`src/rtl/ksa_shuffle_ctrl.sv`:
```
// RC4 key-scheduling swap sequencer: walks i = 0..255 over the S memory, updating j and swapping S[i]/S[j].
// Optional macro KSA_SWAP_SKIP_EN: skip both writes when i == j (4-cycle iteration).
module ksa_shuffle_ctrl #(
    parameter int KEY_BYTES = 3
) (
    input  logic                   clk,
    input  logic                   rst,
    input  logic                   start,
    input  logic [8*KEY_BYTES-1:0] secret_key,
    input  logic [7:0]             mem_q,
    output logic [7:0]             mem_addr,
    output logic [7:0]             mem_data,
    output logic                   mem_wren,
    output logic                   busy,
    output logic                   done
);
    localparam int KW = (KEY_BYTES > 1) ? $clog2(KEY_BYTES) : 1;

    localparam logic [2:0] IDLE    = 3'd0;
    localparam logic [2:0] RD_SI   = 3'd1;
    localparam logic [2:0] WAIT_SI = 3'd2;
    localparam logic [2:0] RD_SJ   = 3'd3;
    localparam logic [2:0] WAIT_SJ = 3'd4;
    localparam logic [2:0] WR_I    = 3'd5;
    localparam logic [2:0] WR_J    = 3'd6;
    localparam logic [2:0] DONE    = 3'd7;

    logic [2:0]    state;
    logic [7:0]    i, j, si, sj;
    logic [KW-1:0] k;
    logic [7:0]    key_arr [KEY_BYTES];
    logic [7:0]    key_byte;

    // Byte 0 of the key sits in the most significant byte of secret_key.
    for (genvar b = 0; b < KEY_BYTES; b++) begin : g_key
        assign key_arr[b] = secret_key[8*(KEY_BYTES-1-b) +: 8];
    end
    assign key_byte = key_arr[k];

    // End-of-iteration decision, shared by WR_J and the optional i==j skip.
    logic [2:0]    adv_state;
    logic [7:0]    adv_i;
    logic [KW-1:0] adv_k;
    always_comb begin
        adv_state = RD_SI;
        adv_i     = i + 8'd1;
        adv_k     = (k == KW'(KEY_BYTES-1)) ? '0 : k + KW'(1);
        if (i == 8'hFF) begin
            adv_state = DONE;
            adv_i     = i;
            adv_k     = k;
        end
    end

    always_ff @(posedge clk or posedge rst) begin
        if (rst) begin
            state <= IDLE;
            i     <= '0;
            j     <= '0;
            k     <= '0;
            si    <= '0;
            sj    <= '0;
        end else begin
            case (state)
                IDLE: if (start) begin
                    i     <= '0;
                    j     <= '0;
                    k     <= '0;
                    state <= RD_SI;
                end
                RD_SI: state <= WAIT_SI;
                WAIT_SI: begin
                    si    <= mem_q;
                    j     <= j + mem_q + key_byte;
                    state <= RD_SJ;
                end
                RD_SJ: state <= WAIT_SJ;
                WAIT_SJ: begin
                    sj    <= mem_q;
`ifdef KSA_SWAP_SKIP_EN
                    if (i == j) begin
                        i     <= adv_i;
                        k     <= adv_k;
                        state <= adv_state;
                    end else begin
                        state <= WR_I;
                    end
`else
                    state <= WR_I;
`endif
                end
                WR_I: state <= WR_J;
                WR_J: begin
                    i     <= adv_i;
                    k     <= adv_k;
                    state <= adv_state;
                end
                default: state <= IDLE;
            endcase
        end
    end

    // Outputs decode from state so reset clears them without a clock edge.
    always_comb begin
        mem_addr = '0;
        mem_data = '0;
        mem_wren = 1'b0;
        case (state)
            RD_SI: mem_addr = i;
            RD_SJ: mem_addr = j;
            WR_I: begin
                mem_addr = i;
                mem_data = sj;
                mem_wren = 1'b1;
            end
            WR_J: begin
                mem_addr = j;
                mem_data = si;
                mem_wren = 1'b1;
            end
            default: ;
        endcase
    end

    assign busy = (state != IDLE) && (state != DONE);
    assign done = (state == DONE);
endmodule

```
`config.mk`:
```
export PLATFORM = ihp-sg13g2
export DESIGN_NAME = ksa_shuffle_ctrl
export DESIGN_NICKNAME = d
export VERILOG_FILES = /design/src/rtl/ksa_shuffle_ctrl.sv
export SDC_FILE = /design/constraint.sdc
export NUM_CORES = 1
export LEC_CHECK = 0
export BUFFER_PORTS_ARGS = -buffer_cell sg13g2_buf_2
export CORE_ASPECT_RATIO = 0.9
export CORE_MARGIN = 20
export CORE_UTILIZATION = 40
export DETAILED_ROUTE_END_ITERATION = 7
export PLACE_DENSITY_LB_ADDON = 0.25
export SLEW_MARGIN = 5
export SYNTH_ARGS = -nofsm -noshare
export SYNTH_HDL_FRONTEND = slang
export SYNTH_SLANG_ARGS = --single-unit
```
`constraint.sdc`:
```
create_clock -name clk -period 3.3 [get_ports clk]
set_input_delay 0.495 -clock clk [delete_from_list [all_inputs] [get_ports clk]]
set_output_delay 0.495 -clock clk [all_outputs]
set_load 0.01 [all_outputs]
```
==> impl_metrics.csv, run 1 <==
group,metric,value,unit
outcome,outcome,"complete, no violations",
timing,setup_violations,0,
worst_setup_path,worstSetupStartpoint,"k[1]",
power,p_leak,386,nW
power,switching_power,0.794,mW
power,power.share.clock,9.4,%
detailed_routing,route.detailed.drc,0,
detailed_routing,drt-total-wl,9.92,mm
detailed_routing,num_vias,2484,
worst_setup_path,crit_type,"reg2reg",
power,p_sw_share,35.5,%
worst_setup_path,cp_cell_sequence,"buf_1 > mux2_1 > mux2_2 > xnor2_1 > o21ai_1 > nand4_1 > o21ai_1 > a21oi_1 > a221oi_1 > xnor2_1 > o21ai_1",
timing,tightest_slew,513,ps
timing,fin_tns_setup,0,ps
detailed_routing,metal4_length,103,um
synthesis,ys_seq_area_share,38.0,%
floorplan,rows,26,
synthesis,synth_comb_area_leader,"simple AND/OR/NAND/NOR gates",
finish,area_growth,12.9,%
worst_setup_path,critical_path.top_delay_family,"compound AO/OA/AOI/OAI gates",
run,cap_violations,0,
place,dpl.hpwl,7.96,mm
synthesis,syn-num-nets,369,
timing,skew,6.92,ps
synthesis,synth_cell_types,29,
worst_setup_path,max_stage_delay,260,ps
global_route,use_metal4,0.0643,%
global_route,antenna_found_initial,0,
clock_network,ctsHoldBuffers,0,
finish,drive_above_1_share,16.2,%
global_route,grt_util_all_layers,6.22,%
detailed_routing,drtIter0Drc,98,
finish,final_area,5390,um2
timing,maxSlewHeadroom,79.6,%
detailed_routing,ant_nets,0,
synthesis,ys_warn_count,1,
timing,setup_slack,1090,ps
hold_path,worstHoldStart,"si[1]",
timing,finalCritPeriodShare,67.1,%
power,power.density,415,nW/um2
timing,rsz0062_at_grt,"false",
timing,maxSlewViolCount,0,
global_route,grt_use_metal3,11.2,%
synthesis,yosys.area_share.simple,19.3,%
global_route,gr-total-overflow,0,
worst_setup_path,r2r_start,"k[1]",
worst_setup_path,timing.critical_path.mode_cell,"o21ai_1",
clock_network,insertion_delay,230,ps
timing,drv_fanout,0,
place,pre_cts_ws,1130,ps
place,routabilityCongestion,0.574,
clock_network,clock_path_buffers,2,
power,vdd_ir_drop_max,3700,uV
synthesis,ys_ff_latch,37,
floorplan,die_w,155,um
power,p_comb_share,45.8,%
power,seqPwrFrac,44.8,%
global_route,grt_pass1_vias,2576,
timing,period_minus_slack,2210,ps
worst_setup_path,cp_slowest_cell,"dfrbpq_1",
floorplan,pin_count,54,
clock_network,post-cts-setup-buffer-count,0,
power,intPower,1.44,mW
global_route,grtUsagemetal2,13.9,%
timing,hold_viol_final,0,
worst_setup_path,start_kind,"register",
synthesis,synth_area_per_cell,14.3,um2
timing,max_freq,0.452,GHz
clock_network,numCtsBuffers,9,
floorplan,die_height,144,um
worst_setup_path,endpoint_kind,"register",
hold_path,hp-class,"reg2reg",
global_route,grt_pass1_wl,15.6,mm
place,dp.cells,390,
global_route,grt_max_degree,9,
synthesis,synth_compound_area_share,18.0,%
synthesis,synthMuxAreaShare,8.79,%
worst_setup_path,worst-path-buf-inv,1,
detailed_routing,wl_per_cell,24.7,um
clock_network,cts.repair.resized,0,
place,placed_area,5240,um2
clock_network,cts_tree,"done",
clock_network,cts-root-buf,"buf_4",
synthesis,syn_inst,334,
global_route,busiest_layer,"Metal2",
floorplan,initial_core_util,42.3,%
clock_network,cts_sinks,37,
floorplan,dieArea,22300,um2
floorplan,nWellTaps,0,
worst_setup_path,critPathMaxFanout,8,
floorplan,fp.coreArea,11300,um2
synthesis,synth_xor_area_share,8.22,%
detailed_routing,dr.pass1.iters,4,
place,port_buffers,53,
power,power,2.23,mW
clock_network,htreeDepth,3,
finish,antennaDiodeCount,0,
worst_setup_path,cp.required,3400,ps
worst_setup_path,arrival,2320,ps
detailed_routing,wl_metal3,5.07,mm
clock_network,cts.clk_slew.worst_paths,40,ps
detailed_routing,wl_metal2,4.74,mm
synthesis,syn-cell-area,4770,um2
finish,stdcell_count,402,
finish,nets,436,
detailed_routing,vias_per_cell,6.18,
synthesis,synth_ff_type,"dfrbpq_1",
cell usage after synthesis (4+ instances only):
library cell / number / area (um2)
and2_1: 6 / 54.4
inv_1: 38 / 207
o21ai_1: 25 / 227
nand4_1: 5 / 54.4
a21oi_1: 15 / 136
mux2_1: 22 / 399
a221oi_1: 4 / 58.1
nor2b_1: 13 / 118
nor2_1: 26 / 189
nand2_1: 27 / 196
buf_1: 13 / 94.3
xnor2_1: 19 / 276
dfrbpq_1: 37 / 1810
xor2_1: 8 / 116
a22oi_1: 37 / 401
nand2b_1: 4 / 36.3
nand3_1: 14 / 127
worst paths after layout:
check	cells past startpoint	endpoint	slack (ps)
max in group asynchronous	5	si[3]	1990
setup / recovery	11	j[5]	1090
hold / removal	2	si[1]	290
hold reg to reg	2	si[1]	290
setup reg to reg	11	j[5]	1090
min in group asynchronous	2	i[5]	540
cell type report:
cell class / count / area, um2
multi-input combinational: 242 / 2590
sequential: 37 / 1810
clock buffer: 9 / 131
fill: 699 / 5890
inverter: 39 / 214
clock inverter: 3 / 16.3
timing repair buffer: 72 / 619
stage by stage:
stage / utilization (%) / hold WS (ps)
6_report: 47.8 / 291
5_1_grt: 47.8 / 304
4_1_cts: 47.8 / 294
3_5_place_dp: 46.5 / 282
3_3_place_gp: 46.5 / 275
2_1_floorplan: - / 264
tightest hold or removal path: stages, from the launching register on:
cell      delay (ps)
dfrbpq_1         180
nand2_1           40
o21ai_1           40
state kept, by name, indices dropped and copies added, names as in the netlist:
name,flops
state,3
j,8
k,2
i,8
si,8
sj,8
cells by family (layout without fill, tap and decap cells):
| group | count (synthesis) | in the layout |
|---|---|---|
| buf+inv | 55 | 123 |
| simple gates | 108 | 108 |
| xor+xnor | 27 | 27 |
| compound gates | 84 | 84 |
| flops | 37 | 37 |
| mux | 23 | 23 |
routing by layer:
metal	vias up	share of wire [%]
Metal5	-	0
Metal4	0	1.0
Metal3	29	51
Metal2	1142	48
Metal1	1313	-
cells in the final DEF, fill, tap and decap left out, types with 19 or more instances in the layout:
cell type / netlist / final
a22oi_1: 37 / 37
buf_1: 13 / 19
buf_2: 1 / 53
dfrbpq_1: 37 / 37
inv_1: 38 / 41
mux2_1: 22 / 22
nand2_1: 27 / 27
nor2_1: 26 / 26
o21ai_1: 25 / 25
xnor2_1: 19 / 19
power groups by stage:
stage	logic (mW)	registers (mW)	clock network, mW
after CTS	1.02	0.999	0.214
after detailed placement	1.02	1.00	0
final	1.02	1.00	0.209
after floorplan	0.823	0.958	0
after global routing	1.14	1.02	0.229
after global placement	0.998	1.00	0
No activity file was read; power rests on OpenSTA's default activity.
==> run 2: changes to the inputs <==
- clock period: 3.3 -> 1.85 ns (I/O delays scaled with it)
==> run 2 against run 1 <==
  * Fmax increased by 22%
  * Combinational power is 92% higher
  * Worst hold slack worse by 25 ps
  * Design area grew 4.2%
  * Clock power rose by 82%
==> impl_metrics.csv, run 2 (same netlist as run 1, synthesis figures left out) <==
group,metric,value,unit
worst_setup_path,r2r_start,"k[1]",
worst_setup_path,crit_type,"reg2reg",
clock_network,numCtsBuffers,9,
finish,nets,464,
finish,fillers,702,
clock_network,clock_path_buffers,2,
timing,drv_fanout,0,
detailed_routing,num_vias,2520,
timing,max_freq,0.551,GHz
clock_network,cts-root-buf,"buf_4",
clock_network,ctsHoldBuffers,0,
detailed_routing,route.detailed.drc,0,
floorplan,die_w,155,um
power,vdd_ir_drop_max,19000,uV
clock_network,cts.clk_slew.worst_paths,40,ps
timing,maxSlewViolCount,0,
finish,mostFrequentLayoutCells,"buf_2, buf_1, inv_1",
clock_network,cts_sinks,37,
global_route,grt_util_all_layers,6.40,%
global_route,antenna_found_initial,0,
timing,setup_violations,0,
finish,stdcell_count,430,
floorplan,rows,26,
clock_network,htreeDepth,3,
finish,drive_above_1_share,16.7,%
timing,hold_viol_final,0,
worst_setup_path,arrival,1920,ps
clock_network,insertion_delay,230,ps
floorplan,pin_count,54,
place,routabilityCongestion,0.575,
detailed_routing,drtIter0Drc,126,
worst_setup_path,r2r_cells,12,
finish,layout_commonest_cell,"buf_2",
worst_setup_path,cp.required,1960,ps
place,port_buffers,53,
detailed_routing,dr.pass1.iters,4,
global_route,grt_pass1_wl,15.9,mm
detailed_routing,wl_metal2,5.06,mm
detailed_routing,ant_nets,0,
worst_setup_path,start_kind,"register",
floorplan,initial_core_util,42.3,%
timing,fin_tns_setup,0,ps
worst_setup_path,critPathMaxFanout,6,
outcome,outcome,"complete, no violations",
detailed_routing,drt-total-wl,10.3,mm
clock_network,cts_tree,"done",
global_route,grt_pass1_vias,2593,
detailed_routing,wl_metal3,5.12,mm
finish,antennaDiodeCount,0,
floorplan,die_height,144,um
timing,skew,4.43,ps
place,dpl.hpwl,8.26,mm
hold_path,hp-class,"in2async",
timing,tightest_slew,488,ps
detailed_routing,metal4_length,154,um
run,cap_violations,0,
finish,area_growth,17.6,%
power,power.density,734,nW/um2
timing,maxSlewHeadroom,80.5,%
global_route,gr-total-overflow,0,
floorplan,fp.coreArea,11300,um2
timing,rsz0062_at_grt,"true",
worst_setup_path,worstSetupStartpoint,"k[1]",
detailed_routing,vias_per_cell,5.86,
floorplan,dieArea,22300,um2
detailed_routing,wl_per_cell,24.0,um
timing,period_minus_slack,1820,ps
global_route,grt_max_degree,9,
floorplan,nWellTaps,0,
power,p_leak,375,nW
worst_setup_path,endpoint_kind,"register",
place,dp.cells,407,
finish,postLayoutCoreUtil,49.8,%
timing,finalCritPeriodShare,98.2,%
==> run 2: changes by cell type in the layout (fill, tap and decap cells not counted), sizes merged <==
| cell | delta |
|---|---|
| buf | +28 |
==> run 2: worst paths after layout <==
kind                         end  slack, ps
setup reg to reg            j[7]         30
max in group asynchronous  si[3]       1080
setup / recovery            j[7]         30
hold / removal              i[6]        270
hold reg to reg            si[0]        290
min in group clk           sj[7]        270
==> run 2: layout make-up <==
type / instances / area (um2) / area share (%)
Multi-Input combinational cell: 242 / 2600 / 46.4
Timing Repair Buffer: 100 / 833 / 14.8
Inverter: 39 / 214 / 3.81
Clock inverter: 3 / 16.3 / 0.291
Sequential cell: 37 / 1820 / 32.4
Clock buffer: 9 / 131 / 2.33
==> run 2: worst max-delay path: stages, from the launching register on <==
cell,delay [ps]
dfrbpq_2,220
buf_4,100
nor2b_2,80
a22oi_1,130
buf_1,100
a221oi_1,150
o21ai_1,130
and4_1,160
a21oi_2,100
o21ai_1,100
a221oi_1,220
nand4_1,150
nand4_1,70
==> run 2: what timing repair did <==
action,CTS,global route
gates resized for setup,0,7
pin swaps,1,12
setup buffers,1,10
setup endpoints to repair,1,9
==> run 2: metrics by stage <==
step	power (mW)	instance area (um2)	worst slack (ps)	hold WS, ps
3_5_place_dp	3.67	5360	-17.8	281
4_1_cts	4.06	5520	1.79	256
6_report	4.12	5610	33.9	266
2_1_floorplan	3.18	4770	130	264
3_3_place_gp	3.63	5360	57.3	275
5_1_grt	4.40	5610	-102	249
==> run 2: where the power goes <==
part | total (mW) | internal [mW] | switching (mW)
Sequential | 1.78 | 1.58 | 0.206
Combinational | 1.96 | 0.900 | 1.06
Clock | 0.380 | 0.183 | 0.197
==> run 2: per-layer routing <==
metal	track usage (%)	share of wire, %
Metal3	11.4	50
Metal4	0	1.5
Metal5	0	0
Metal2	14.5	49
==> run 3: changes to the inputs <==
- clock period: 1.85 -> 1.7 ns (I/O delays scaled with it)
==> run 3 against run 2 <==
  * The run now ends with negative setup slack unresolved
  * Clock skew is 3.0 ps higher
  * Non-clock buffer count is 24 higher
  * Sequential cell count stayed put
  * Worst setup slack worse by 73 ps
  * Clock power is 15% higher
  * Die area stayed put
  * Register-to-register slack worse by 70 ps
  * Power is 13% higher
  * Via count is 4.2% higher
  * Sequential power is 8% higher
  * Combinational power is 17% higher
  * Critical path type unchanged
  * Critical endpoint is now j[6]
  * Largest cell class unchanged
==> impl_metrics.csv, run 3 (same netlist as run 1, synthesis figures left out) <==
group,metric,value,unit
finish,antennaDiodeCount,0,
detailed_routing,wl_metal3,5.20,mm
finish,area_growth,22.7,%
floorplan,die_height,144,um
floorplan,dieArea,22300,um2
global_route,grt_max_degree,9,
clock_network,insertion_delay,230,ps
finish,fillers,677,
detailed_routing,drtIter0Drc,91,
finish,mostFrequentLayoutCells,"buf_1, buf_2, inv_1",
detailed_routing,vias_per_cell,5.73,
timing,maxSlewViolCount,0,
clock_network,cts.clk_slew.worst_paths,40,ps
hold_path,worstHoldStart,"mem_q[7]",
clock_network,cts-root-buf,"buf_4",
timing,finalCritPeriodShare,102,%
power,p_leak,365,nW
global_route,antenna_found_initial,0,
worst_setup_path,critPathMaxFanout,5,
place,pre_cts_ws,-103,ps
clock_network,ctsHoldBuffers,0,
timing,setup_violations,3,
detailed_routing,num_vias,2626,
floorplan,die_w,155,um
floorplan,fp.coreArea,11300,um2
timing,maxSlewHeadroom,89.4,%
outcome,violations,"negative setup slack",
worst_setup_path,r2r_start,"k[1]",
clock_network,htreeDepth,3,
worst_setup_path,start_kind,"register",
timing,max_freq,0.575,GHz
detailed_routing,drt-total-wl,10.2,mm
worst_setup_path,crit_type,"reg2reg",
clock_network,numCtsBuffers,9,
detailed_routing,route.detailed.drc,0,
timing,period_minus_slack,1740,ps
place,dpl.hpwl,8.22,mm
detailed_routing,metal4_length,325,um
finish,layout_commonest_cell,"buf_1",
floorplan,pin_count,54,
place,routabilityCongestion,0.570,
timing,drv_fanout,0,
timing,hold_viol_final,0,
timing,rsz0062_at_grt,"true",
finish,nets,488,
detailed_routing,dr.pass1.iters,4,
floorplan,nWellTaps,0,
detailed_routing,wl_per_cell,22.2,um
run,cap_violations,0,
floorplan,rows,26,
finish,drive_above_1_share,18.3,%
worst_setup_path,worstSetupStartpoint,"k[1]",
worst_setup_path,endpoint_kind,"register",
worst_setup_path,arrival,1840,ps
finish,multi_input_area,2620,um2
clock_network,cts_tree,"done",
finish,postLayoutCoreUtil,51.9,%
global_route,grt_pass1_wl,16.4,mm
power,vdd_ir_drop_max,7770,uV
global_route,grt_util_all_layers,6.56,%
outcome,outcome,"finished, violations left",
floorplan,initial_core_util,42.3,%
clock_network,cts_sinks,37,
timing,setup_slack,-39.4,ps
worst_setup_path,cp.required,1800,ps
power,power.density,795,nW/um2
global_route,gr-total-overflow,0,
timing,tightest_slew,266,ps
place,port_buffers,53,
finish,regArea,1820,um2
clock_network,clock_path_buffers,2,
timing,skew,7.44,ps
detailed_routing,ant_nets,0,
hold_path,hp-class,"in2reg",
global_route,grt_pass1_vias,2748,
detailed_routing,wl_metal2,4.64,mm
run 3: changes by cell type in the layout (fill, tap and decap cells not counted), sizes merged:
cell and delta:
buf +28
run 3: per-layer routing:
layer	track usage, %	vias up	part of all wire, %
Metal5	0	-	0.029
Metal3	11.8	50	51
Metal4	0.321	2	3.2
Metal1	-	1419	-
Metal2	14.5	1155	46
run 3: final cells by class:
| class | instances | share of cell area (%) |
|---|---|---|
| multi-input combinational | 242 | 44.8 |
| sequential | 37 | 31.0 |
| clock inverter | 3 | 0.279 |
| timing repair buffer | 124 | 17.5 |
| inverter | 39 | 3.66 |
| clock buffer | 13 | 2.73 |
run 3: worst paths after layout:
check | end | slack (ps) | depth (start not counted)
worst max-delay path | j[6] | -40 | 11
max in group asynchronous | si[3] | 930 | 4
min in group asynchronous | si[1] | 350 | 2
worst max register to register | j[6] | -40 | 11
worst min-delay path | si[7] | 240 | 2
worst min register to register | si[0] | 290 | 2
run 3: per-stage QoR:
stage          hold slack (ps)  cells  power [mW]  instance area, um2  setup TNS, ps
4_1_cts                    232    457        4.64                5830          -68.1
3_5_place_dp               279    428        4.10                5540           -306
6_report                   241    458        4.65                5850           -105
2_1_floorplan              264    334        3.46                4770              0
3_3_place_gp               275    428        4.06                5540          -56.6
5_1_grt                    224    458        5.00                5850           -776
run 3: timing repair:
item | 4_1_cts | 5_1_grt
resized for setup | 5 | 6
setup buffers | 13 | 2
endpoints found under the setup margin | 3 | 15
pin swaps | 12 | 11
run 3: worst max-delay path: stages, from the launching register on:
cell and delay (ps):
dfrbpq_2 220, mux2_1 180, a22oi_1 130, buf_1 100, a221oi_1 60, o21ai_1 150, nand4_1 190, o21ai_1 170
buf_2 120, a221oi_1 110, xnor2_1 120, o21ai_1 80
run 3: where the power goes:
group | internal [mW] | total (mW) | switching [mW]
sequential | 1.71 | 1.93 | 0.211
combinational | 1.09 | 2.29 | 1.20
clock | 0.225 | 0.437 | 0.212
total | 3.03 | 4.65 | 1.63
